$ cat config.mk
export PLATFORM = ihp-sg13g2
export DESIGN_NAME = fibonacci_breath_pwm_mc
export DESIGN_NICKNAME = d
export VERILOG_FILES = /design/src/rtl/fib_pwm_pkg.sv /design/src/rtl/fib_pwm_channel.sv /design/src/rtl/fibonacci_breath_pwm_mc.sv
export SDC_FILE = /design/constraint.sdc
export NUM_CORES = 1
export LEC_CHECK = 0
export ABC_CLOCK_PERIOD_IN_PS = 5850
export BUFFER_PORTS_ARGS = -buffer_cell sg13g2_buf_2
export CORE_ASPECT_RATIO = 0.5
export CORE_UTILIZATION = 62
export DETAILED_ROUTE_END_ITERATION = 6
export GPL_ROUTABILITY_DRIVEN = 0
export PLACE_DENSITY = 0.85
export SLEW_MARGIN = 20
export SYNTH_ARGS = -nofsm -noshare
export SYNTH_HDL_FRONTEND = slang
export SYNTH_SLANG_ARGS = --single-unit
$ cat constraint.sdc
create_clock -name clk -period 5.85 [get_ports clk]
set_clock_uncertainty 0.1 [all_clocks]
set_input_delay 0 -clock clk [delete_from_list [all_inputs] [get_ports clk]]
set_output_delay 0 -clock clk [all_outputs]
set_load 0.02 [all_outputs]
$ cat src/rtl/fib_pwm_pkg.sv
// Shared types and helpers for the Fibonacci breathing PWM block.
// Latency: n/a (declarations only).
// Backpressure: n/a.
package fib_pwm_pkg;

    // Breath direction: RISE walks up the Fibonacci ladder, FALL walks back down
    typedef enum logic {
        RISE = 1'b0,
        FALL = 1'b1
    } breath_state_e;

    // Counter offset for channel idx so channel edges are spread evenly over a period
    function automatic int phase_offset(input int idx, input int ch, input int w);
        return (idx * (1 << w)) / ch;
    endfunction

endpackage

$ cat src/rtl/fib_pwm_channel.sv
// One PWM channel: phase-shifted counter view, period-aligned duty latch, registered compare.
// Latency: pwm_out follows the compare by one cycle; a new duty takes effect at the channel's own wrap.
// Backpressure: none; free-running while en is high.
module fib_pwm_channel
    import fib_pwm_pkg::*;
#(
    parameter int W   = 8,
    parameter int CH  = 4,
    parameter int IDX = 0
) (
    input  logic         clk,
    input  logic         rst,
    input  logic         en,
    input  logic         ch_en,
    input  logic [W-1:0] cnt,
    input  logic [W-1:0] duty_in,
    output logic         pwm_out
);

    localparam logic [W-1:0] MAX    = {W{1'b1}};
    localparam logic [W-1:0] ONE    = W'(1);
    localparam logic [W-1:0] OFFSET = W'(phase_offset(IDX, CH, W));

    logic [W-1:0] ch_cnt;
    logic [W-1:0] duty_q, duty_d;
    logic         pwm_q, pwm_d;

    // Channel view of the shared counter; natural W-bit wrap gives the modulo
    always_comb begin
        ch_cnt = cnt + OFFSET;
    end

    // Duty only changes at this channel's period boundary; disable restores the reset duty
    always_comb begin
        duty_d = duty_q;
        if (ch_cnt == MAX) begin
            duty_d = duty_in;
        end
        if (!en) begin
            duty_d = ONE;
        end
        pwm_d = en & ch_en & (ch_cnt < duty_q);
    end

    // Duty latch and output register
    always_ff @(posedge clk) begin
        if (rst) begin
            duty_q <= ONE;
            pwm_q  <= 1'b0;
        end else begin
            duty_q <= duty_d;
            pwm_q  <= pwm_d;
        end
    end

    assign pwm_out = pwm_q;

endmodule

$ cat src/rtl/fibonacci_breath_pwm_mc.sv
// Multi-channel breathing PWM whose shared duty walks the Fibonacci ladder up then down (FIB_PWM_ANTIPHASE_EN: odd channels use MAX+1-b).
// Latency: pwm_out registered, one cycle after the compare; breath step every HOLD periods.
// Backpressure: none; en=0 clears outputs and restarts everything on the next edge.
module fibonacci_breath_pwm_mc
    import fib_pwm_pkg::*;
#(
    parameter int W    = 8,
    parameter int CH   = 4,
    parameter int HOLD = 1
) (
    input  logic          clk,
    input  logic          rst,
    input  logic          en,
    input  logic [CH-1:0] ch_en,
    output logic [CH-1:0] pwm_out,
    output logic [W-1:0]  duty_level,
    output logic          rising,
    output logic          peak_pulse
);

    localparam logic [W-1:0] MAX = {W{1'b1}};
    localparam logic [W-1:0] ONE = W'(1);
    localparam int HW = (HOLD > 1) ? $clog2(HOLD) : 1;

    breath_state_e state_q, state_d;
    logic [W-1:0]  cnt_q, cnt_d;
    logic [HW-1:0] hold_q, hold_d;
    logic [W-1:0]  a_q, a_d, b_q, b_d;
    logic          peak_q, peak_d;

    logic          wrap, upd, ovf, at_one, op_sub;
    logic [W:0]    alu;
    logic          unused_alu_msb;

    // Update strobe, overflow compare and the single shared add/subtract unit
    always_comb begin
        wrap   = (cnt_q == MAX);
        upd    = wrap && (hold_q == HW'(HOLD - 1));
        ovf    = (a_q > (MAX - b_q));
        at_one = (a_q == ONE) && (b_q == ONE);
        op_sub = 1'b0;
        case (state_q)
            RISE:    op_sub = ovf;
            FALL:    op_sub = !at_one;
            default: op_sub = 1'b0;
        endcase
        alu = op_sub ? ({1'b0, b_q} - {1'b0, a_q}) : ({1'b0, a_q} + {1'b0, b_q});
    end

    // The adder result never exceeds MAX in the step actually applied
    assign unused_alu_msb = alu[W];

    // Next state: turn at the top of the ladder and at the (1,1) floor
    always_comb begin
        state_d = state_q;
        if (upd) begin
            if (state_q == RISE && ovf) begin
                state_d = FALL;
            end else if (state_q == FALL && at_one) begin
                state_d = RISE;
            end
        end
        if (!en) begin
            state_d = RISE;
        end
    end

    // State register
    always_ff @(posedge clk) begin
        if (rst) begin
            state_q <= RISE;
        end else begin
            state_q <= state_d;
        end
    end

    // FSM outputs
    always_comb begin
        rising = (state_q == RISE);
    end

    // Counter, hold counter and breath pair; subtract path is the falling step (b-a, a)
    always_comb begin
        cnt_d  = cnt_q + ONE;
        hold_d = hold_q;
        a_d    = a_q;
        b_d    = b_q;
        peak_d = 1'b0;
        if (wrap) begin
            hold_d = upd ? '0 : hold_q + HW'(1);
        end
        if (upd) begin
            if (op_sub) begin
                a_d = alu[W-1:0];
                b_d = a_q;
            end else begin
                a_d = b_q;
                b_d = alu[W-1:0];
            end
            peak_d = (state_q == RISE) && ovf;
        end
        if (!en) begin
            cnt_d  = '0;
            hold_d = '0;
            a_d    = ONE;
            b_d    = ONE;
            peak_d = 1'b0;
        end
    end

    // Datapath registers
    always_ff @(posedge clk) begin
        if (rst) begin
            cnt_q  <= '0;
            hold_q <= '0;
            a_q    <= ONE;
            b_q    <= ONE;
            peak_q <= 1'b0;
        end else begin
            cnt_q  <= cnt_d;
            hold_q <= hold_d;
            a_q    <= a_d;
            b_q    <= b_d;
            peak_q <= peak_d;
        end
    end

    assign duty_level = b_q;
    assign peak_pulse = peak_q;

    for (genvar i = 0; i < CH; i++) begin : g_ch
        logic [W-1:0] duty_in;
`ifdef FIB_PWM_ANTIPHASE_EN
        if (i % 2 == 1) begin : g_anti
            // MAX+1-b, which fits in W bits because b never drops below 1
            assign duty_in = {W{1'b0}} - b_q;
        end else begin : g_norm
            assign duty_in = b_q;
        end
`else
        assign duty_in = b_q;
`endif
        fib_pwm_channel #(
            .W   (W),
            .CH  (CH),
            .IDX (i)
        ) u_ch (
            .clk     (clk),
            .rst     (rst),
            .en      (en),
            .ch_en   (ch_en[i]),
            .cnt     (cnt_q),
            .duty_in (duty_in),
            .pwm_out (pwm_out[i])
        );
    end

endmodule
## Word-level counts from Yosys, hierarchy flattened

Cells that the tools add are included.

| cells by class | value |
|---|---|
| reduce and logical (&&, ||, !) cells | 9 |
| shift operators | 0 |
| $add $sub $neg | 8 |
| divide/modulo/power cells | 0 |
| mux-type cells | 7 |
| equality and inequality tests | 6 |
| bitwise logic cells | 12 |
| order comparisons | 5 |
| $mul | 0 |

Operator list:

| cell | count |
|---|---|
| equality test 8 bit, second input constant | 4 |
| less-than comparator 8 bit | 4 |
| 2-to-1 mux 8 bit | 3 |
| adder 8 bit, second input constant | 2 |
| equality test 8 x 1 -> 1 bit, second input constant | 2 |
| adder 8 x 1 -> 8 bit, second input constant | 1 |
| adder 8 x 7 -> 8 bit, second input constant | 1 |
| adder 8 bit | 1 |
| bitwise AND 1 bit | 8 |
| greater-than comparator 8 bit | 1 |
| subtractor 8 bit | 1 |
| subtractor 8 bit, first input constant | 1 |
| logical AND 1 bit | 4 |
| inverter 1 bit | 4 |
| 2-to-1 mux 1 bit | 3 |
| OR reduction 3 bit | 1 |
| one-hot mux 1 bit (2 select lines) | 1 |
| AND reduction 2 bit | 1 |
| nonzero test 2 bit | 1 |
| OR reduction 2 bit | 1 |
| adder 1 bit, second input constant | 1 |
| logical NOT 1 bit | 1 |

| word-level totals | value |
|---|---|
| memories kept | 0 |
| memory bits (read-only) | 0 |
| input bits | 7 |
| output and inout port bits | 14 |
| logic and storage cells | 61 |
| flip-flop bits (word level) | 63 |
| memory bits (writable) | 0 |
| latch bits | 0 |

## Longest topological paths before layout

Gate-level depths: netlist (run 1).

| depth | value |
|---|---|
| depth in word-level cells | 6 |
| depth in mapped cells | 16 |
| mapped depth without buffers | 11 |

## By module

From an unflattened synthesis (run 1), not the netlist that was laid out.

| unflattened totals | value |
|---|---|
| cells, all modules | 530 |
| area, all modules | 7777.7 um2 |

Modules (own cells, without submodules):

| module | cells each | sequential area each (um2) | area an instance (um2) | instances |
|---|---|---|---|---|
| fibonacci_breath_pwm_mc | 305 | 1322.7 | 4043.9 | 1 |
| fib_pwm_channel (g_ch[0].u_ch) | 61 | 440.9 | 945.3 | 1 |
| fib_pwm_channel (g_ch[3].u_ch) | 54 | 440.9 | 934.3 | 1 |
| fib_pwm_channel (g_ch[1].u_ch) | 54 | 440.9 | 930.7 | 1 |
| fib_pwm_channel (g_ch[2].u_ch) | 56 | 440.9 | 923.5 | 1 |

## Worst setup path before layout (run 1)

OpenSTA, ideal clock, no wires.

| timing path | value |
|---|---|
| path type | register to register |
| start point | register b_q[0], in the netlist duty_level[0] |
| end point | register a_q[7] |
| required time | 5.630 ns |
| slack | 3.502 ns |
| setup time | 0.120 ns |
| stages on the path, launching flop included | 15 |
| period minus slack after synthesis | 2.348 ns |
| data arrival time | 2.128 ns |
| buffers on the path | 3 |
| cell sequence | dfrbpq_1 buf_16 and2_2 buf_8 nand4_1 o21ai_1 buf_8 and2_2 a21oi_2 nor4_2 and2_2 nand2_2 a221oi_1 mux2_2 nand4_1 |

| between the ends | value |
|---|---|
| word-level cells in the longest chain between the ends | 6 |
| elaborated cells between the ends (all ways) | 10 |
| those cells by class | add/sub (3); order compare (1); eq/ne (1); mux (3); reduce/logical (2) |

Ends and longest elaborated chain:

| item | line | text |
|---|---|---|
| from (decl) | fibonacci_breath_pwm_mc.sv:28 | `logic [W-1:0] a_q, a_d, b_q, b_d;` |
| from (signal assigned) | fibonacci_breath_pwm_mc.sv:117 | `b_q <= ONE;` |
| from (signal assigned) | fibonacci_breath_pwm_mc.sv:123 | `b_q <= b_d;` |
| parallel branches: the longest is 5 deep, another holds subtractor 8 bit | - |  |
| 2-to-1 mux 8 bit (*) | fibonacci_breath_pwm_mc.sv:93 | `if (op_sub) begin` |
| to (signal assigned) | fibonacci_breath_pwm_mc.sv:116 | `a_q <= ONE;` |
| to (signal assigned) | fibonacci_breath_pwm_mc.sv:122 | `a_q <= a_d;` |
| to (decl) | fibonacci_breath_pwm_mc.sv:28 |  |

Mark *: on every way between the ends.
A chain may end at the register's enable or synchronous reset.

## Worst setup path in the final report (run 1)

| timing path | value |
|---|---|
| start point | register a_q[1] |
| end point | register b_q[7], in the netlist duty_level[7] |

| between the ends | value |
|---|---|
| word-level cells in the longest chain between the ends | 6 |
| elaborated cells between the ends (all ways) | 9 |
| those cells by class | add/sub (2); order compare (1); eq/ne (1); mux (3); reduce/logical (2) |

Ends and longest elaborated chain:

| item | line |
|---|---|
| parallel branches: the longest is 5 deep, another holds greater-than comparator 8 bit | - |
| 2-to-1 mux 8 bit (*) | fibonacci_breath_pwm_mc.sv:93 |

Marks and branches as above.

==> results of run 1 <==
[sequential cells by signal, indices dropped and copies added (netlist names)]
| signal | count |
|---|---|
| g_ch.u_ch.duty_q | 32 |
| a_q | 8 |
| cnt_q | 8 |
| duty_level | 8 |
| g_ch.u_ch.pwm_out | 4 |
| hold_q | 1 |
| peak_pulse | 1 |
| state_q | 1 |
[critical path, cell delays in order, from the launching register on]
cell and delay, ps:
dfrbpq_1 250, buf_1 190, nor2_1 140, a22oi_1 170
a221oi_1 140, nor4_1 320, buf_1 270, nor3_1 100
o21ai_1 120, nand4_1 320, nor4_1 220, or4_1 180
a22oi_1 90, a221oi_1 190
[final cells by class]
class | instances | area, µm² | area share, %
clock inverter | 1 | 5.44 | 0.0540
tie | 63 | 457 | 4.54
clock buffer | 17 | 749 | 7.43
timing repair buffer | 82 | 695 | 6.89
sequential | 63 | 3090 | 30.6
inverter | 30 | 163 | 1.62
multi-input combinational | 518 | 4920 | 48.8
[timing repair]
action	in CTS	in global routing
hold buffers	7	0
endpoints found under the hold margin	7	0
setup buffers	0	0
setup endpoints to repair	0	0
[worst min-delay path by stage]
stage	to	slack [ps]	depth (start not counted)
after global placement	g_ch[2].u_ch.pwm_out	50	3
final	g_ch[1].u_ch.pwm_out	130	4
after global routing	g_ch[0].u_ch.pwm_out	120	4
after CTS	g_ch[1].u_ch.pwm_out	110	4
after floorplan	g_ch[1].u_ch.pwm_out	-20	2
after detailed placement	g_ch[1].u_ch.pwm_out	50	3
[power groups by stage]
| stage | clock, µW | combinational, µW | sequential [µW] |
|---|---|---|---|
| 4_1_cts | 572 | 23.8 | 579 |
| 5_1_grt | 590 | 28.2 | 579 |
| 2_1_floorplan | 0 | 16.1 | 583 |
| 3_5_place_dp | 0 | 20.7 | 584 |
| 6_report | 568 | 25.2 | 579 |
| 3_3_place_gp | 0 | 20.4 | 584 |
[per-layer routing]
metal,vias to the layer above,global-route usage (%),share of wire [%]
Metal3,252,15.9,43
Metal4,2,0.209,7.5
Metal2,2293,26.8,49
Metal5,-,0,0.17
Metal1,2518,-,-
[cells in the mapped netlist]
library cell / count / area share, %
and2_1: 15 / 1.5
or2_1: 7 / 0.72
or4_1: 2 / 0.33
xnor2_1: 10 / 1.6
nor2_1: 66 / 5.4
tiehi: 1 / 0.082
buf_1: 45 / 3.7
nor3_1: 25 / 2.6
o21ai_1: 58 / 5.9
buf_16: 2 / 1.0
a221oi_1: 18 / 2.9
nand2b_1: 15 / 1.5
nor2b_1: 15 / 1.5
nand2_2: 3 / 0.37
buf_8: 3 / 0.80
nor4_1: 7 / 0.86
and4_1: 7 / 1.1
nor2_2: 3 / 0.37
buf_2: 14 / 1.4
buf_4: 5 / 0.82
and2_2: 3 / 0.37
mux2_2: 1 / 0.23
nand2_1: 95 / 7.8
nor4_2: 1 / 0.25
nand4_1: 11 / 1.4
or3_1: 1 / 0.14
and3_1: 5 / 0.72
a21o_1: 5 / 0.72
nand3_1: 32 / 3.3
dfrbpq_1: 63 / 35
a21oi_2: 2 / 0.33
a22oi_1: 21 / 2.6
a21oi_1: 70 / 7.2
mux2_1: 13 / 2.7
or4_2: 1 / 0.18
nand3b_1: 3 / 0.43
xor2_1: 3 / 0.49
inv_1: 30 / 1.8
[stage by stage]
stage / total power (µW) / utilization [%] / instance area [µm²] / setup WS (ps)
after CTS: 1170 / 71.9 / 10100 / 3000
after global placement: 604 / 65.7 / 9210 / 3170
after detailed placement: 605 / 65.7 / 9210 / 3100
after floorplan: 600 / - / 9320 / 3500
after global routing: 1200 / 71.9 / 10100 / 2770
final: 1170 / 71.9 / 10100 / 2890
[kinds of logic after synthesis]
kind of cell / share of synthesized area [%]
simple gates: 30.8
mux: 2.89
flops: 34.8
xor+xnor: 2.13
compound gates: 19.7
other cells: 0.0819
buf+inv: 9.60
==> summary.md, run 1 <==
| Metric | Value |
|---|---|
| Internal Power | 995 µW |
| Unrepaired setup endpoints after global routing | false |
| CTS Buffer Depth | 2 |
| Fin Hold WS | 132 ps |
| N_taps | 0 |
| GRT Residual Overflow | 0 |
| Post-Place Cells | 749 |
| Routed vias | 5065 |
| WL Metal2 | 9020 µm |
| F_max | 338 MHz |
| Worst Hold Launch | ch_en[1] |
| Switch share | 15.0% |
| Buffers on Ports | 20 |
| Share of cells above drive strength 1 | 6.59% |
| Finished Layout Cells | 774 |
| RR Startpoint | a_q[1] |
| Final HPWL DP | 13100 µm |
| Total track usage | 10.4% |
| Die Height | 120 µm |
| Clk pwr share | 48.4% |
| Synth Instances | 681 |
| Fin crit period | 2960 ps |
| Std-Cell Rows | 22 |
| First-pass GRT wire length | 30000 µm |
| Root Buffer | buf_8 |
| CP Max Fanout | 8 |
| Fin Setup TNS | 0 ps |
| Antenna diode count | 0 |
| Syn Area/Cell | 13.0 µm² |
| Critical path class | reg2reg |
| Largest net degree at the start of global routing | 17 |
| Most common cell after layout, fill and taps aside | nand2_1 |
| Iter 0 DRT Violations | 416 |
| Layout area overhead | 13.7% |
| Max-fanout violation count | 1 |
| Flop pwr share | 49.4% |
| Drt pass-1 iters | 5 |
| Clk slew on worst S/H paths | 30 ps |
| NetSw | 176 µW |
| Hold WC Path Type | in2reg |
| WL/cell | 23.6 µm |
| Post-synthesis sequential area ratio | 34.8% |
| Worst path required time | 5880 ps |
| Inserted Clock Buffers | 17 |
| YS warnings | 1 |
| I/O pin cnt | 21 |
| Vias/cell | 6.54 |
| Post-CTS Resized | 0 |
| Reg-to-reg setup timing slack | 2890 ps |
| Final Cycle Share | 50.5% |
| Mapped cell area | 0.00887 mm² |
| Register bit total from synthesis | 63 |
| Final hold viol count | 0 |
| Vias in the first global route | 4806 |
| CP Launch Point | a_q[1] |
| Metal3 wire len | 7870 µm |
| Wire length on Metal4 | 1380 µm |
| Final Net Count | 782 |
| Slew headroom | 82.1% |
| Worst VDD drop | 2.83 mV |
| CTS sink cnt | 63 |
| Total Wirelength | 18300 µm |
| Startpoint Class | register |
| Leak | 0.302 µW |
| Antenna violations before repair | 0 |
| CTS tree | built |
| Violated checks | max-fanout violations |
| DR DRC count | 0 |
| FF-to-FF path depth | 13 |
| Die area | 0.0244 mm² |
| PwrDens | 116 mW/mm² |
| CORE AREA | 0.0140 mm² |
| Reg-to-reg endpoint | duty_level[7] |
| MaxCap Viol Count | 0 |
| Filler Cell Count | 668 |
| Worst skew pair latency | 290 ps |
| Most frequent cells in the layout | nand2_1 (95), a21oi_1 (70), nor2_1 (66) |
| Initial Utilization | 63.3% |
| Critical Path AT | 2990 ps |
| Combinational Power Share | 2.2% |
| Setup-failing EPs final | 0 |
| CP endpoint | duty_level[7] |
| Yosys cell types | 38 |
| Antenna viol nets, final | 0 |
| Final Max Tran Viols | 0 |
| H-tree lvl count | 4 |
| CP endpoint kind | register |
| Outcome | finished with violations |
| Least-Margin Pin Slew | 450 ps |
| Die X | 204 µm |
(Power assumes the default switching activity.)
==> inputs of run 2 (changes only) <==
--- a/config.mk
+++ b/config.mk
@@ -5,7 +5,7 @@
 export SDC_FILE = /design/constraint.sdc
 export NUM_CORES = 1
 export LEC_CHECK = 0
-export ABC_CLOCK_PERIOD_IN_PS = 5850
+export ABC_CLOCK_PERIOD_IN_PS = 2800
 export BUFFER_PORTS_ARGS = -buffer_cell sg13g2_buf_2
 export CORE_ASPECT_RATIO = 0.5
 export CORE_UTILIZATION = 62
==> constraint.sdc (replaced) <==
create_clock -name clk -period 2.8 [get_ports clk]
set_clock_uncertainty 0.1 [all_clocks]
set_input_delay 0 -clock clk [delete_from_list [all_inputs] [get_ports clk]]
set_output_delay 0 -clock clk [all_outputs]
set_load 0.02 [all_outputs]
==> run 2 against run 1 <==
  * The flow still finishes with violations (max-fanout violations)
  * Sequential power rose by 110%
  * Sequential cell count unchanged
  * Cell area rose by 1.4%
  * Die area unchanged
  * Worst hold slack improved by 5.3 ps
  * Setup slack got worse by 2700 ps
  * Non-clock buffer count increased by 16
  * Global-route usage down 0.22 points
  * Critical endpoint is now a_q[6]
  * Count of clock-buffer cells in the layout is the same
  * Via count shrank 0.41%
  * Largest power group unchanged
  * Sequential share of layout area down 0.41 points
==> summary.md, run 2 (synthesis gave the netlist of run 1 again) <==
| Metric | Value |
|---|---|
| Outcome | finished with violations |
| Violated checks | max-fanout violations |
| Filler Cell Count | 639 |
| Metal3 wire len | 7900 µm |
| Final Cycle Share | 94.0% |
| Total track usage | 10.1% |
| Final Net Count | 798 |
| First-pass GRT wire length | 29100 µm |
| Overall power | 2440 µW |
| Die X | 204 µm |
| DR DRC count | 0 |
| MaxCap Viol Count | 0 |
| Most common cell after layout, fill and taps aside | nand2_1 |
| Initial Utilization | 63.3% |
| H-tree lvl count | 4 |
| Post-Place Cells | 759 |
| N_taps | 0 |
| Startpoint Class | register |
| CP max-delay cell | dfrbpq_1 |
| WL/cell | 22.5 µm |
| Most frequent cells in the layout | nand2_1 (95), a21oi_1 (70), nor2_1 (66), buf_1 (66) |
| F_max | 380 MHz |
| Finished Layout Cells | 790 |
| I/O pin cnt | 21 |
| Slew headroom | 84.7% |
| Die area | 0.0244 mm² |
| Worst skew pair latency | 290 ps |
| Final Max Tran Viols | 0 |
| Largest net degree at the start of global routing | 17 |
| Die Height | 120 µm |
| Worst path required time | 2860 ps |
| Share of cells above drive strength 1 | 7.22% |
| Std-Cell Rows | 22 |
| Crit path cell chain | buf_1 > and2_2 > nand4_1 > o21ai_1 > buf_2 > buf_1 > a21oi_1 > nor2b_1 > a22oi_1 > o21ai_1 > buf_1 > a21oi_1 > nor4_1 > a21oi_1 |
| Root Buffer | buf_8 |
| Vias in the first global route | 4763 |
| Fin Setup TNS | 0 ps |
| Final HPWL DP | 13200 µm |
| Least-Margin Pin Slew | 384 ps |
| Antenna violations before repair | 0 |
| Antenna diode count | 0 |
| CORE AREA | 0.0140 mm² |
| Antenna viol nets, final | 0 |
| Max reg flops | 32 |
| Drt pass-1 iters | 5 |
| Final hold viol count | 0 |
| CTS tree | built |
| WL Metal2 | 8850 µm |
| CP Max Fanout | 7 |
| Crit-path max cell delay | 240 ps |
| Vias/cell | 6.38 |
| Clk slew on worst S/H paths | 30 ps |
| Setup-failing EPs final | 0 |
| Worst VDD drop | 4.88 mV |
| Fin crit period | 2630 ps |
| Leak | 0.299 µW |
| PwrDens | 239 mW/mm² |
| Final core area utilization | 72.9% |
| Critical path class | reg2reg |
| Critical Path AT | 2690 ps |
| GRT Residual Overflow | 0 |
| CP endpoint kind | register |
| Routed vias | 5044 |
| Total Wirelength | 17800 µm |
| Max-fanout violation count | 1 |
| Layout area overhead | 15.2% |
| Buffers on Ports | 20 |
| Inserted Clock Buffers | 17 |
| Iter 0 DRT Violations | 458 |
| Wire length on Metal4 | 1030 µm |
| CTS sink cnt | 63 |
| CTS Buffer Depth | 2 |
| Reg with most FFs | g_ch.u_ch.duty_q |
| Hold WC Path Type | in2reg |
-- run 2: cell types whose count changed in the layout (fill, tap and decap cells not counted) --
| cell | delta |
|---|---|
| buf_2 | +5 |
| nor4_2 | +1 |
| buf_1 | +11 |
| nor4_1 | -1 |
-- run 2: metal layers --
metal   track usage [%]  up-vias  part of all wire [%]
Metal1                -     2552                     -
Metal2             25.2     2262                    50
Metal3             16.2      230                    44
Metal4            0.342        0                   5.8
Metal5                0        -                     0
-- run 2: metrics by stage --
stage / area [µm²] / setup WS, ps / hold WS, ps
6_report: 10200 / 168 / 137
5_1_grt: 10200 / -60.3 / 121
4_1_cts: 10200 / 171 / 110
3_5_place_dp: 9290 / 214 / 54.5
3_3_place_gp: 9290 / 283 / 53.4
2_1_floorplan: 9320 / 452 / -18.3
-- run 2: path summary, 6_finish.rpt --
| path | start | to | slack [ps] | cells past startpoint |
|---|---|---|---|---|
| max | a_q[0] | a_q[6] | 170 | 14 |
| min | ch_en[3] | g_ch[3].u_ch.pwm_out | 140 | 4 |
| max reg2reg | a_q[0] | a_q[6] | 170 | 14 |
| min reg2reg | hold_q | hold_q | 200 | 1 |
-- run 2: area by class of cell --
class,instances,area [µm²],area share (%)
multi-input combinational,518,4930,48.3
clock inverter,1,5.44,0.0533
timing repair buffer,98,820,8.03
clock buffer,17,749,7.34
sequential,63,3090,30.2
inverter,30,163,1.60
tie,63,457,4.48
-- run 2: worst max-delay path: cells and delay by family (launching register included) --
kind / cells / cell delay (ps)
AO/OA/AOI/OAI: 6 / 860
buffers and inverters: 4 / 610
flip-flops: 1 / 240
AND/OR/NAND/NOR: 4 / 710
-- run 2: report_power, final --
part / total [µW] / switching, µW / internal (µW)
Clock: 1180 / 324 / 854
Sequential: 1210 / 1.40 / 1210
Combinational: 52.5 / 34.5 / 17.9
-- run 2: repair_timing --
action | 4_1_cts | 5_1_grt
endpoints found under the setup margin | 0 | 10
gates resized for setup | 0 | 1
endpoints found under the hold margin | 7 | 0
hold buffers | 7 | 0
setup buffers | 0 | 6
==> inputs of run 3 (changes only) <==
--- a/config.mk
+++ b/config.mk
@@ -11,7 +11,7 @@
 export CORE_UTILIZATION = 62
 export DETAILED_ROUTE_END_ITERATION = 6
 export GPL_ROUTABILITY_DRIVEN = 0
-export PLACE_DENSITY = 0.85
+export PLACE_DENSITY = 0.92
 export SLEW_MARGIN = 20
 export SYNTH_ARGS = -nofsm -noshare
 export SYNTH_HDL_FRONTEND = slang
==> run 3 against run 2 <==
  * The flow still finishes with violations (max-fanout violations)
  * Die area unchanged
  * Count of clock-buffer cells in the layout unchanged
  * Fmax rose by 0.74%
  * Largest cell class unchanged
  * Highest routed layer is now Metal5
==> summary.md, run 3 (synthesis gave the netlist of run 1 again) <==
| Metric | Value |
|---|---|
| Max-fanout violation count | 1 |
| Leak | 0.306 µW |
| CP most frequent cell | and3_1 |
| CP endpoint kind | register |
| Reg with most FFs | g_ch.u_ch.duty_q |
| Hold path cells | 4 |
| Antenna diode count | 0 |
| Worst VDD drop | 4.99 mV |
| CTS Buffer Depth | 2 |
| MaxCap Viol Count | 0 |
| Initial Utilization | 63.3% |
| Iter 0 DRT Violations | 601 |
| I/O pin cnt | 21 |
| Placed Area | 0.00927 mm² |
| Antenna viol nets, final | 0 |
| CP max-delay cell | or4_2 |
| Critical path class | reg2reg |
| FF-to-FF path depth | 11 |
| Root Buffer | buf_8 |
| Finished Layout Cells | 787 |
| Final Cycle Share | 93.3% |
| Crit path cell chain | xor2_1 > and3_1 > a221oi_1 > or4_2 > and4_1 > nor4_2 > and3_1 > a21oi_1 > or4_1 > mux2_1 > nand4_1 |
| Fin crit period | 2610 ps |
| First-pass GRT wire length | 33000 µm |
| Most frequent cells in the layout | nand2_1 (95), a21oi_1 (70), nor2_1 (65) |
| Startpoint Class | register |
| Violated checks | max-fanout violations |
| Final hold viol count | 0 |
| Critical Path AT | 2670 ps |
| Total Wirelength | 20700 µm |
| Filler Cell Count | 610 |
| Std-Cell Rows | 22 |
| Least-Margin Pin Slew | 383 ps |
| Reg-to-reg setup timing slack | 190 ps |
| DR DRC count | 0 |
| Most common cell after layout, fill and taps aside | nand2_1 |
| Max reg flops | 32 |
| F_max | 383 MHz |
| N_taps | 0 |
| PwrDens | 241 mW/mm² |
| Final Net Count | 795 |
| Final HPWL DP | 13400 µm |
| Hold endpoint | g_ch[1].u_ch.pwm_out |
| GRT Residual Overflow | 0 |
| Share of cells above drive strength 1 | 7.37% |
| Layout area overhead | 15.0% |
| Post-Place Cells | 756 |
| Setup-failing EPs final | 0 |
| Worst skew pair latency | 300 ps |
| Hold WC Path Type | in2reg |
| Outcome | finished with violations |
| Routed vias | 5421 |
| RR Startpoint | a_q[3] |
| WL/cell | 26.3 µm |
| Die Height | 120 µm |
| Post-route cell area | 0.0102 mm² |
| Slew headroom | 84.7% |
| Final Max Tran Viols | 0 |
| Multi-input logic area | 0.00494 mm² |
| Antenna violations before repair | 0 |
| Clk slew on worst S/H paths | 30 ps |
| Worst path required time | 2860 ps |
| Worst Hold Launch | ch_en[1] |
| H-tree lvl count | 4 |
| Buffers on Ports | 20 |
| CTS sink cnt | 63 |
| Crit-path max cell delay | 370 ps |
| CP Max Fanout | 8 |
| Final core area utilization | 72.8% |
| Die X | 204 µm |
| Register area | 0.00309 mm² |
| Die area | 0.0244 mm² |
| Total track usage | 11.6% |
| Inserted Clock Buffers | 17 |
| Reg-to-reg endpoint | a_q[7] |
| CORE AREA | 0.0140 mm² |
| CTS tree | built |
| Drt pass-1 iters | 7 |
| Vias/cell | 6.89 |
| Vias in the first global route | 5058 |
| Critical path's top delay family | simple AND/OR/NAND/NOR gates |
| Largest net degree at the start of global routing | 17 |
| Buf/Inv on CP | 0 |
-- run 3: final cells by class --
| class | count | share of cell area [%] |
|---|---|---|
| multi-input combinational | 518 | 48.4 |
| sequential | 63 | 30.3 |
| timing repair buffer | 95 | 7.83 |
| clock buffer | 17 | 7.35 |
| tie | 63 | 4.48 |
| inverter | 30 | 1.60 |
| clock inverter | 1 | 0.0534 |
-- run 3: metrics by stage --
step	hold WS [ps]	setup TNS [ps]	setup slack, ps	power, µW
CTS	134	0	55.3	2450
global route	123	-4.69	-4.69	2510
finish	137	0	188	2460
global placement	51.4	0	233	1260
detailed placement	54.2	0	89.3	1260
floorplan	-18.3	0	452	1250
-- run 3: metal layers --
layer	up-vias	GRT usage (%)	wire, µm
Metal5	-	0	90
Metal3	425	15.6	8120
Metal2	2437	31.0	9920
Metal4	14	2.13	2550
Metal1	2545	-	-
-- run 3: report_power, final --
group / switching [µW] / internal (µW)
Combinational: 38.1 / 17.9
Sequential: 1.60 / 1210
Clock: 338 / 854
-- run 3: tightest hold or removal path, stage by stage --
cell and delay (ps):
dlygate4sd3_1 360, buf_2 70, nand2_1 30, a21oi_1 30
-- run 3: worst max path at each step --
stage	start	to	depth (start not counted)
finish	a_q[3]	a_q[7]	11
global placement	duty_level[3]	a_q[7]	11
CTS	a_q[3]	a_q[5]	12
floorplan	duty_level[0]	a_q[7]	14
detailed placement	a_q[3]	a_q[5]	12
global route	a_q[0]	duty_level[7]	13
-- run 3: timing repair --
action | 4_1_cts | 5_1_grt
setup buffers | 0 | 6
endpoints found under the hold margin | 8 | 0
setup endpoints to repair | 0 | 8
hold buffers | 7 | 0
resized for setup | 0 | 2
